==> src/rtl/padc_dig_corr.sv <==
// Digital correction for a pipelined 1.5-bit/stage ADC: time-aligns the per-stage
// codes, sums them with overlapping weights and flags words containing illegal codes.
module padc_dig_corr #(
    parameter int NSTAGE = 7,
    parameter int OUT_W  = 8
) (
    input  logic             clk,
    input  logic             rst,
    input  logic             en,
    input  logic [1:0]       dig_raw [NSTAGE],
    output logic [OUT_W-1:0] dout,
    output logic             dout_valid,
    output logic             err,
    output logic [7:0]       err_cnt
);

    localparam int FW = $clog2(NSTAGE + 1);

    logic [1:0]       aligned [NSTAGE];
    logic [FW-1:0]    fill_cnt;
    logic [OUT_W-1:0] sum;
    logic [OUT_W-1:0] term;
    logic [1:0]       clamped;
    logic             any_bad;
    logic             word_full;

    // Earlier stages resolve sooner, so they wait longest; the last stage is used directly.
    generate
        for (genvar i = 0; i < NSTAGE; i++) begin : g_stage
            if (i == NSTAGE - 1) begin : g_direct
                assign aligned[i] = dig_raw[i];
            end else begin : g_delay
                localparam int D = NSTAGE - 1 - i;
                logic [1:0] line [D];

                always_ff @(posedge clk or posedge rst) begin
                    if (rst) begin
                        for (int k = 0; k < D; k++) line[k] <= 2'b00;
                    end else if (en) begin
                        line[0] <= dig_raw[i];
                        for (int k = 1; k < D; k++) line[k] <= line[k-1];
                    end
                end

                assign aligned[i] = line[D-1];
            end
        end
    endgenerate

    // Illegal code 11 is clamped to 10 so the sum never exceeds 2*(2^NSTAGE-1).
    always_comb begin
        sum     = '0;
        term    = '0;
        clamped = 2'b00;
        any_bad = 1'b0;
        for (int i = 0; i < NSTAGE; i++) begin
            clamped = (aligned[i] == 2'b11) ? 2'b10 : aligned[i];
            term    = {{(OUT_W-2){1'b0}}, clamped};
            sum     = sum + (term << (NSTAGE - 1 - i));
            any_bad = any_bad | (aligned[i] == 2'b11);
        end
    end

    // The word registered on this edge is complete once NSTAGE-1 edges have filled the lines.
    assign word_full = (fill_cnt >= FW'(NSTAGE - 1));

    always_ff @(posedge clk or posedge rst) begin
        if (rst) begin
            fill_cnt   <= '0;
            dout       <= '0;
            dout_valid <= 1'b0;
            err        <= 1'b0;
            err_cnt    <= 8'd0;
        end else if (en) begin
            if (fill_cnt != FW'(NSTAGE)) fill_cnt <= fill_cnt + FW'(1);
            dout       <= sum;
            dout_valid <= word_full;
            err        <= word_full & any_bad;
            if (word_full && any_bad && (err_cnt != 8'hFF)) err_cnt <= err_cnt + 8'd1;
        end
    end

endmodule

==> config.mk <==
export PLATFORM = ihp-sg13g2
export DESIGN_NAME = padc_dig_corr
export DESIGN_NICKNAME = d
export VERILOG_FILES = /design/src/rtl/padc_dig_corr.sv
export SDC_FILE = /design/constraint.sdc
export NUM_CORES = 1
export LEC_CHECK = 0
export BUFFER_PORTS_ARGS = -buffer_cell sg13g2_buf_2
export CAP_MARGIN = 30
export CORE_AREA = 30 30 144 119
export DETAILED_ROUTE_END_ITERATION = 10
export DIE_AREA = 0 0 174 149
export GPL_TIMING_DRIVEN = 0
export PLACE_DENSITY_LB_ADDON = 0.08
export RECOVER_POWER = 50
export SLEW_MARGIN = 15
export SYNTH_ARGS = -nofsm -noshare
export SYNTH_HDL_FRONTEND = slang
export SYNTH_SLANG_ARGS = --single-unit
==> constraint.sdc <==
create_clock -name clk -period 4.4 [get_ports clk]
set_input_delay 0.44 -clock clk [delete_from_list [all_inputs] [get_ports clk]]
set_output_delay 0.44 -clock clk [all_outputs]
set_load 0.005 [all_outputs]
# [Yosys cells after proc, flatten, opt, wreduce, memory -nomap -nowiden]
# Index checks and enable logic that the tools add are counted.
[op_classes] add_sub_neg=8 n_lt_le_gt_ge=1 eq_ne=9 n_mux=7 bitwise=7 n_reduce_logical=4
[op_table] operator="2-bit equality test, second input constant" n=7
[op_table] operator="2-bit 2-to-1 mux" n=7
[op_table] operator="8-bit by 1-bit adder with 8-bit output, second input constant" n=1
[op_table] operator="8-bit by 2-bit adder with 8-bit output" n=1
[op_table] operator="8-bit by 3-bit adder with 8-bit output" n=1
[op_table] operator="8-bit by 4-bit adder with 8-bit output" n=1
[op_table] operator="8-bit by 5-bit adder with 8-bit output" n=1
[op_table] operator="8-bit by 6-bit adder with 8-bit output" n=1
[op_table] operator="8-bit by 7-bit adder with 8-bit output" n=1
[op_table] operator="8-bit != test, second input constant" n=1
[op_table] operator="1-bit OR" n=6
[op_table] operator="2-bit AND reduction" n=2
[op_table] operator="3-bit by 1-bit adder with 3-bit output, second input constant" n=1
[op_table] operator="3-bit >= comparator, second input constant" n=1
[op_table] operator="3-bit != test, second input constant" n=1
[op_table] operator="1-bit logical AND" n=2
[op_table] operator="1-bit AND" n=1
[word_totals] reg_bits=63 elab_cells=62

# [Depth between registers and ports, before layout]
# Gate-level depths: netlist of run 1.
[logic_depth] word_depth=10 depth_mapped=5 mapped_depth_nobuf=5

# [Least setup slack after synthesis of run 1]
# No wires, ideal clock.
[synth_path] path_kind="input -> register" startpoint="input port dig_raw[0] (netlist bit)" endpoint="register err_cnt[5]" setup_time_ns=0.122 arrival_ns=0.984 t_required_ns=4.278 slack_ns=3.294 cell_stages=5 path_buffers=0 path_cell_list="a22oi_1 -> nand4_1 -> nor2b_2 -> and2_2 -> mux2_1"
[synth_between] elab_chain_len=5
[synth_rtl] element="start, declared" line_no="10" source="input logic [1:0] dig_raw [NSTAGE],"
[synth_rtl] element="2-bit equality test" line_no="60" source="any_bad = any_bad | (aligned[i] == 2'b11);"
[synth_rtl] element="1-bit OR" line_no="60"
[synth_rtl] element="1-bit logical AND (2 in a row)" line_no="79" source="if (word_full && any_bad && (err_cnt != 8'hFF)) err_cnt <= err_cnt + 8'd1;"
[synth_rtl] element="2-bit AND reduction (no line)"
[synth_rtl] element="end signal, assigned" line_no="79"
[synth_rtl] element="end, declared" line_no="14" source="output logic [7:0] err_cnt"
# No other way between the ends.
# A chain may end at the register's enable or synchronous reset.

# [Worst setup path in the final report of run 1]
[layout_path] startpoint="input port en" endpoint="register dout[0]"
[layout_lines] element="start, declared" line_no="9" source="input logic en,"
[layout_lines] element="end signal, assigned" line_no="76" source="dout <= sum;"
[layout_lines] element="end, declared" line_no="11" source="output logic [OUT_W-1:0] dout,"
# No word-level cell between the ends.

==> results of run 1 <==
critical path, stage by stage:
cell    delay [ns]
buf_1         0.08
buf_1         0.10
buf_1         0.18
buf_1         0.15
buf_1         0.24
mux2_1        0.22
power by group through the flow:
stage                     clock [uW]  combinational, uW  sequential [uW]
final                            423                193              978
after global routing             451                216              990
after global placement             0                190              983
after floorplan                    0                124              970
after detailed placement           0                198              987
after CTS                        431                200              980
registers in the layout, indices dropped and copies added, names as in the netlist:
register and flops:
g_stage.g_delay.line 32, err 1, err_cnt 8, dout_valid 1, fill_cnt 3, aligned 10, dout 8
metrics by stage:
| stage | hold WS, ns | setup WS, ns |
|---|---|---|
| 2_1_floorplan | 0.2733 | 2.648 |
| 3_3_place_gp | 0.2807 | 2.258 |
| 4_1_cts | 0.2881 | 3.242 |
| 6_report | 0.2919 | 3.196 |
| 3_5_place_dp | 0.2871 | 2.897 |
| 5_1_grt | 0.2714 | 3.112 |
cells in the final DEF (no fill, tap or decap), drive strengths merged:
| cell | n |
|---|---|
| xnor2 | 8 |
| mux2 | 52 |
| or2 | 2 |
| o21ai | 4 |
| buf | 74 |
| nand2b | 7 |
| and2 | 6 |
| nand2 | 7 |
| dfrbpq | 63 |
| a21oi | 10 |
| and3 | 1 |
| a21o | 4 |
| nand4 | 2 |
| nor2 | 5 |
| nor3 | 2 |
| a22oi | 4 |
| inv | 6 |
| nand3 | 4 |
| nor2b | 5 |
area by class of cell:
cell class              instances  area (um2)  area share (%)
plain buffers                   6       43.55          0.7739
flip-flops and latches         63        3086           54.85
multi-input cells             123        1642           29.18
inverters                       5       27.22          0.4837
repair buffers                 51       430.0           7.643
clock buffers                  17       391.9           6.965
clock inverters                 1       5.443         0.09674
cell families (layout without fill, tap and decap cells):
kind of cell / Yosys count / count (layout)
AOI/OAI and AO/OA: 22 / 22
xor gates and xnor gates: 8 / 8
buffers and inverters: 11 / 80
DFF: 63 / 63
muxes: 52 / 52
and+or+nand+nor: 41 / 41
how the worst max path moves through the flow:
stage | slack [ns] | end | cells after the start
2_1_floorplan | 2.65 | aligned[10]$_DFFE_PP0P_ | 1
3_3_place_gp | 2.26 | g_stage[2].g_delay.line[6]$_DFFE_PP0P_ | 2
3_5_place_dp | 2.90 | g_stage[2].g_delay.line[6]$_DFFE_PP0P_ | 6
4_1_cts | 3.24 | dout[0]$_DFFE_PP0P_ | 6
5_1_grt | 3.11 | err_cnt[5]$_DFFE_PP0P_ | 5
6_report | 3.20 | dout[0]$_DFFE_PP0P_ | 6
metal layers:
layer   part of all wire [%]  GRT usage [%]  up-vias
Metal5                     0              0        -
Metal4                  0.74              0        0
Metal3                    48          7.195       14
Metal1                     -              -      881
Metal2                    51          9.864      743
==> metrics.md, run 1 <==
| Metric | Value |
|---|---|
| Row Count | `23` |
| Post-synthesis sequential area ratio | `64.14%` |
| Most common cell in the netlist | `dfrbpq_1` |
| Reg2reg setup slack | `3.22 ns` |
| Period utilization | `27.37%` |
| Seq pwr share | `61.4%` |
| Clock slew at reported path FFs | `0.03 ns` |
| Arrival @ worst endpoint | `1.41 ns` |
| Syn Nets | `214` |
| Post-DP HPWL | `5729 um` |
| Synth area leader | `dfrbpq_1` |
| # diodes | `0` |
| Post-DRT Antenna Nets | `0` |
| Yosys cell types | `23` |
| Die width | `174 um` |
| Hold Path Origin | `dout_valid$_DFFE_PP0P_` |
| Port bufs | `34` |
| Fin crit period | `1.204 ns` |
| Yosys top cell area share | `64.14%` |
| DP Cell Count | `248` |
| Via count | `1,638` |
| Setup violators final | `0` |
| Antenna violations before repair | `0` |
| Cell Count, Final, Fillers Out | `266` |
| Total Wirelength | `7426 um` |
| DRT iter0 DRCs | `124` |
| Worst-skew pair later-pin latency | `0.33 ns` |
| Post-CTS setup buffer count | `0` |
| Largest family of logic cells by synthesized area | `multiplexers` |
| Synth top area cells | `dfrbpq_1 64%, mux2_1 20%, xnor2_1 2.4%` |
| Pins over their fanout limit | `1` |
| Num ports | `35` |
| Setup crit end kind | `flop` |
| PwrDens | `283.2 mW/mm2` |
| Crit path required time | `4.61 ns` |
| Reg-to-Reg Start | `aligned[9]$_DFFE_PP0P_` |
| Synth Warn # | `1` |
| Placeable Area | `0.009890 mm2` |
| Multiplexer share of the synthesized area | `19.61%` |
| Clock network power share | `26.5%` |
| Post-synthesis register bit count | `63` |
| Final-report max-slew violation count | `0` |
| Switching share of total power | `17.74%` |
| Clk sinks | `63` |
| Placer Congestion | `0.5195` |
| CP Max Fanout | `8` |
| WHS Endpoint | `dout_valid$_DFFE_PP0P_` |
| DRC | `0` |
| Top cells by count, synth | `63 x dfrbpq_1, 52 x mux2_1, 10 x a21oi_1, 8 x xnor2_1` |
| Final Core Density | `56.89%` |
| Max Cap Viol | `0` |
| Vias in the first global route | `1,866` |
| NetSw | `282.7 uW` |
| Power Internal | `1311 uW` |
| Worst min-delay path class | `reg2reg` |
| Metal4 routed WL | `55 um` |
| Comb pwr share | `12.1%` |
| Setup tns final | `0 ns` |
| Crit Path Class | `in2reg` |
| TritonCTS clock tree | `built` |
| Highest ir drop seen on vdd | `3300 uV` |
| FF-to-FF End | `err_cnt[5]$_DFFE_PP0P_` |
| Startpoint types | `primary input` |
| Area share of and/or/nand/nor cells after synthesis | `7.579%` |
| Worst slew pin tran | `0.2876 ns` |
| Hold Buf Count CTS | `0` |
| Largest net degree at the start of global routing | `17` |
| Mapped cell area | `0.004812 mm2` |
| WL Metal2 | `3822 um` |
| Via density | `6.158` |
| Final nets | `284` |
| XOR/XNOR Fraction of Synth Area | `2.413%` |
| Peak Freq | `830.3 MHz` |
| First-pass GRT wire length | `12,020 um` |
| CTS buffer count | `17` |
| GRT overflow | `0` |
| Deepest clock path buffer count | `2` |
| Reg2Reg Depth | `5` |
| Slew HR | `88.53%` |
| Status | `finished with violations` |
| CTS resizes | `0` |
| Total track usage | `4.186%` |
| Cell Area, Placed | `0.005244 mm2` |
| RSZ-0062 raised after global routing | `false` |
| Root Buffer | `buf_4` |
| Crit path launch | `en` |
| DR WL/cell | `27.92 um` |
| Hold Crit Depth | `2` |
| Violated checks | `max-fanout violations` |
| Endpoints failing hold | `0` |
| Compound-gate portion of the synthesized area | `4.597%` |
| Die Span Y | `149 um` |
| # Taps | `0` |
| Synthesized instance count | `197` |
| Initial Util | `48.65%` |
| Final instance area | `0.005626 mm2` |
| DIE AREA | `0.02593 mm2` |
| Syn avg cell area | `24.43 um2` |
| H-tree depth reported by CTS | `4` |
| Synthesis-to-finish area growth | `16.93%` |
| Main synth FF type | `dfrbpq_1` |
| Metal3 Wirelength | `3549 um` |
| First-pass detailed-route iteration total | `4` |
| Leak | `0.3026 uW` |
| Proportion of layout cells with a drive suffix above 1 | `19.55%` |
| Final Skew | `0.005188 ns` |
| Fill cells | `518` |
| Power consumption | `1593 uW` |
(Power assumes the default switching activity.)
==> run 2: changes to the inputs <==
==> constraint.sdc (replaced) <==
create_clock -name clk -period 1.1 [get_ports clk]
set_input_delay 0.11 -clock clk [delete_from_list [all_inputs] [get_ports clk]]
set_output_delay 0.11 -clock clk [all_outputs]
set_load 0.005 [all_outputs]
==> metrics.md, run 2 (same netlist as run 1, synthesis figures left out) <==
| Metric | Value |
|---|---|
| Status | `finished with violations` |
| Violated checks | `max-fanout violations` |
| Pins over their fanout limit | `1` |
| Deepest clock path buffer count | `2` |
| Total track usage | `4.209%` |
| Register area | `0.003090 mm2` |
| Max Cap Viol | `0` |
| Cell Area, Placed | `0.005245 mm2` |
| Worst-skew pair later-pin latency | `0.32 ns` |
| Post-DRT Antenna Nets | `0` |
| # Taps | `0` |
| Antenna violations before repair | `0` |
| Endpoints failing hold | `0` |
| DRC | `0` |
| Setup crit end kind | `flop` |
| CP Max Fanout | `8` |
| DIE AREA | `0.02593 mm2` |
| Fill cells | `499` |
| Reg2reg setup slack | `0.06 ns` |
| Placeable Area | `0.009890 mm2` |
| First-pass detailed-route iteration total | `4` |
| Top reg by flops | `g_stage.g_delay.line` |
| Placer Congestion | `0.5176` |
| Period utilization | `94.25%` |
| Worst min-delay path class | `in2reg` |
| Final instance area | `0.005855 mm2` |
| Largest register FFs | `32` |
| Most common cell after layout, fill and taps aside | `dfrbpq_1` |
| Final Skew | `0.002401 ns` |
| Total Wirelength | `7665 um` |
| Root Buffer | `buf_4` |
| Multi-input logic area | `0.001646 mm2` |
| First-pass GRT wire length | `12,040 um` |
| Proportion of layout cells with a drive suffix above 1 | `18.51%` |
| # diodes | `0` |
| Reg2Reg Depth | `5` |
| Commonest cells after routing, fill and taps aside | `61 x dfrbpq_1, 52 x mux2_1, 30 x buf_2, 29 x buf_1, 16 x buf_8` |
| Via density | `5.964` |
| Clock slew at reported path FFs | `0.03 ns` |
| Crit path to | `err_cnt[5]$_DFFE_PP0P_` |
| Fin crit period | `1.037 ns` |
| Crit Path Class | `reg2reg` |
| Worst Hold Slack | `0.03758 ns` |
| DRT iter0 DRCs | `94` |
| PwrDens | `1095 mW/mm2` |
| Peak Freq | `964.6 MHz` |
| H-tree depth reported by CTS | `4` |
| Die Span Y | `149 um` |
| Setup tns final | `0 ns` |
| Highest ir drop seen on vdd | `10,270 uV` |
| Row Count | `23` |
| RSZ-0062 raised after global routing | `false` |
| Die width | `174 um` |
| Synthesis-to-finish area growth | `21.68%` |
| Crit path launch | `aligned[8]$_DFFE_PP0P_` |
| Final-report max-slew violation count | `0` |
| Post-DP HPWL | `5810 um` |
| Arrival @ worst endpoint | `1.24 ns` |
| Largest net degree at the start of global routing | `17` |
| Slew HR | `90.35%` |
| Startpoint types | `flop` |
| Final nets | `299` |
| TritonCTS clock tree | `built` |
| Clk sinks | `63` |
| Reg-to-Reg Start | `aligned[8]$_DFFE_PP0P_` |
| CTS buffer count | `17` |
| Via count | `1,676` |
| DR WL/cell | `27.28 um` |
| Worst slew pin tran | `0.2419 ns` |
| Leak | `0.2958 uW` |
| Crit path required time | `1.31 ns` |
| Num ports | `35` |
| GRT overflow | `0` |
| Vias in the first global route | `1,861` |
| Initial Util | `48.65%` |
| FF-to-FF End | `err_cnt[5]$_DFFE_PP0P_` |
| Port bufs | `34` |
| Setup violators final | `0` |
==> run 2: power breakdown <==
group	switching, uW	internal, uW
Combinational	315	497
Sequential	232	3680
Clock	592	1090
==> run 2: repair_timing <==
action | in CTS | in global routing
resized for setup | 0 | 2
setup buffers | 0 | 2
hold buffers | 13 | 0
setup endpoints to repair | 0 | 3
hold endpoints to repair | 13 | 0
==> run 2: how the worst min path moves through the flow <==
stage                              to  cells after the start                   start
6_report          dout[1]$_DFFE_PP0P_                      3              dig_raw[1]
3_3_place_gp   dout_valid$_DFFE_PP0P_                      2  dout_valid$_DFFE_PP0P_
2_1_floorplan  dout_valid$_DFFE_PP0P_                      2                      en
3_5_place_dp   dout_valid$_DFFE_PP0P_                      2  dout_valid$_DFFE_PP0P_
4_1_cts           dout[1]$_DFFE_PP0P_                      3              dig_raw[1]
5_1_grt           dout[0]$_DFFE_PP0P_                      3              dig_raw[1]
==> run 2: worst max-delay path: stages, from the launching register on <==
cell and delay, ns:
dfrbpq_1 0.22, a22oi_1 0.10, nand4_1 0.07, nor2b_2 0.20
and2_2 0.17, mux2_1 0.16
==> run 2: per-stage QoR <==
step / utilization [%] / worst slack (ns) / instances / total power (uW)
after floorplan: - / 0.1859 / 197 / 4373
final: 59.20 / 0.06326 / 281 / 6410
after CTS: 59.20 / 0.004984 / 279 / 6476
after global routing: 59.20 / 0.007125 / 281 / 6653
after global placement: 51.79 / -0.01782 / 231 / 4682
after detailed placement: 53.04 / -0.07959 / 248 / 4739
==> run 2: routing by layer <==
metal	GRT usage (%)	vias up	routed length [um]
Metal3	7.314	11	3585
Metal4	0	0	49
Metal1	-	910	-
Metal5	0	-	0
Metal2	9.812	755	4030
==> run 2: area by class of cell <==
class                   count  area share, %
multi-input cells         123          28.11
plain buffers               6         0.7437
inverters                   5         0.4648
clock buffers              17          6.694
clock inverters             1        0.09297
repair buffers             66          11.12
flip-flops and latches     63          52.77
==> run 3: changes to the inputs <==
--- a/config.mk
+++ b/config.mk
@@ -7,9 +7,9 @@
 export LEC_CHECK = 0
 export BUFFER_PORTS_ARGS = -buffer_cell sg13g2_buf_2
 export CAP_MARGIN = 30
-export CORE_AREA = 30 30 144 119
+export CORE_AREA = 30 30 158 129
 export DETAILED_ROUTE_END_ITERATION = 10
-export DIE_AREA = 0 0 174 149
+export DIE_AREA = 0 0 188 159
 export GPL_TIMING_DRIVEN = 0
 export PLACE_DENSITY_LB_ADDON = 0.08
 export RECOVER_POWER = 50
==> metrics.md, run 3 (same netlist as run 1, synthesis figures left out) <==
| Metric | Value |
|---|---|
| Final Skew | `0.007603 ns` |
| Initial Util | `38.35%` |
| Top reg by flops | `g_stage.g_delay.line` |
| Cells along the critical path | `a22oi_1 -> nand4_1 -> nor2b_2 -> and2_2 -> buf_1 -> a21oi_1` |
| Final-report max-slew violation count | `0` |
| DP Cell Count | `247` |
| NetSw | `1134 uW` |
| Comb pwr share | `12.3%` |
| Setup crit end kind | `flop` |
| Multi-input logic area | `0.001646 mm2` |
| Period utilization | `93.91%` |
| Crit Path Class | `reg2reg` |
| CP Max Fanout | `8` |
| # Taps | `0` |
| TritonCTS clock tree | `built` |
| Clock slew at reported path FFs | `0.03 ns` |
| Startpoint types | `flop` |
| Buf+Inv Stages, Crit Path | `1` |
| First-pass detailed-route iteration total | `4` |
| Register area | `0.003090 mm2` |
| Setup tns final | `0 ns` |
| Highest ir drop seen on vdd | `6805 uV` |
| Delay-heaviest family, CP | `simple AND/OR/NAND/NOR gates` |
| Post-DRT Antenna Nets | `0` |
| Critical path's slowest cell | `dfrbpq_2` |
| Crit path required time | `1.30 ns` |
| Die width | `188 um` |
| Pins over their fanout limit | `1` |
| Switching share of total power | `17.70%` |
| Slew HR | `90.72%` |
| Row Count | `26` |
| Root Buffer | `buf_4` |
| Fill cells | `713` |
| Antenna violations before repair | `0` |
| Max Cap Viol | `0` |
| Largest register FFs | `32` |
| Final nets | `297` |
| Placeable Area | `0.01255 mm2` |
| Commonest cells after routing, fill and taps aside | `61 x dfrbpq_1, 52 x mux2_1, 31 x buf_2, 27 x buf_1, 16 x buf_8` |
| Vias in the first global route | `1,809` |
| Seq pwr share | `61.0%` |
| H-tree depth reported by CTS | `4` |
| Synthesis-to-finish area growth | `21.27%` |
| Peak Freq | `968.1 MHz` |
| Status | `finished with violations` |
| Fin crit period | `1.033 ns` |
| Post-DP HPWL | `5546 um` |
| CTS buffer count | `17` |
| Violated checks | `max-fanout violations` |
| Placer Congestion | `0.4814` |
| Largest net degree at the start of global routing | `17` |
| DR WL/cell | `27.15 um` |
| DRC | `0` |
| Deepest clock path buffer count | `2` |
| Port bufs | `34` |
| DRT iter0 DRCs | `40` |
| First-pass GRT wire length | `11,930 um` |
| Proportion of layout cells with a drive suffix above 1 | `19.35%` |
| Setup violators final | `0` |
| Clock network power share | `26.7%` |
| Leak | `0.4619 uW` |
| Total Wirelength | `7576 um` |
| Via count | `1,634` |
| Arrival @ worst endpoint | `1.24 ns` |
| Worst-skew pair later-pin latency | `0.33 ns` |
| Die Span Y | `159 um` |
| Worst min-delay path class | `in2reg` |
| # diodes | `0` |
| Cell Count, Final, Fillers Out | `279` |
| Via density | `5.857` |
| DIE AREA | `0.02989 mm2` |
| Endpoints failing hold | `0` |
| Num ports | `35` |
| Max stage delay on crit path | `0.21 ns` |
| Most common cell after layout, fill and taps aside | `dfrbpq_1` |
| Power Internal | `5274 uW` |
| Total track usage | `3.643%` |
| GRT overflow | `0` |
| PwrDens | `1098 mW/mm2` |
| Worst slew pin tran | `0.2326 ns` |
| Clk sinks | `63` |
## run 3: timing repair
item / in CTS / in global routing
endpoints found under the setup margin: 0 / 3
hold buffers: 12 / 0
resized for setup: 0 / 2
setup buffers: 0 / 2
hold endpoints to repair: 12 / 0
## run 3: path summary, 6_finish.rpt
| check | end | cells after the start | from | slack (ns) |
|---|---|---|---|---|
| min reg2reg | dout_valid$_DFFE_PP0P_ | 2 | dout_valid$_DFFE_PP0P_ | 0.29 |
| max in group asynchronous | dout[4]$_DFFE_PP0P_ | 5 | rst | 0.43 |
| min | dout_valid$_DFFE_PP0P_ | 3 | en | 0.007 |
| max reg2reg | err_cnt[4]$_DFFE_PP0P_ | 6 | aligned[9]$_DFFE_PP0P_ | 0.07 |
| min in group asynchronous | g_stage[2].g_delay.line[7]$_DFFE_PP0P_ | 4 | rst | 0.33 |
| max | err_cnt[4]$_DFFE_PP0P_ | 6 | aligned[9]$_DFFE_PP0P_ | 0.07 |
## run 3: routing by layer
layer,up-vias,wire length (um),track usage [%]
Metal1,906,-,-
Metal2,716,3805,8.171
Metal3,12,3711,6.551
Metal4,0,59,0
Metal5,-,0,0
## run 3: power groups by stage
stage / sequential (uW) / combinational (uW) / clock [uW]
floorplan: 3880 / 498 / 0
global placement: 3940 / 772 / 0
detailed placement: 3940 / 785 / 0
CTS: 3920 / 812 / 1760
global route: 3960 / 881 / 1840
finish: 3910 / 786 / 1710
## run 3: worst register-to-register path, stage delays in order (launching register included)
cell and delay (ns):
dfrbpq_2 0.21, a22oi_1 0.10, nand4_1 0.17, nor2b_2 0.16, and2_2 0.12, buf_1 0.07
a21oi_1 0.07
## run 3: layout make-up
class	count	area share [%]
inverter	5	0.4975
clock inverter	1	0.09328
multi-input combinational	123	28.20
buffer	6	0.7463
clock buffer	17	6.716
sequential	63	52.95
timing repair buffer	64	10.79
## run 3: stage by stage
| stage | total power [uW] | cell area, um2 | hold WS [ns] | utilization, % | setup slack (ns) |
|---|---|---|---|---|---|
| after detailed placement | 4727 | 5238 | 0.2806 | 41.74 | -0.09827 |
| after global routing | 6684 | 5835 | 0.01409 | 46.50 | -0.006873 |
| after global placement | 4710 | 5122 | 0.2791 | 40.82 | -0.1106 |
| after floorplan | 4373 | 4814 | 0.2305 | - | 0.1859 |
| final | 6409 | 5835 | 0.006583 | 46.50 | 0.06702 |
| after CTS | 6494 | 5831 | 0.006700 | 46.47 | 0.01439 |
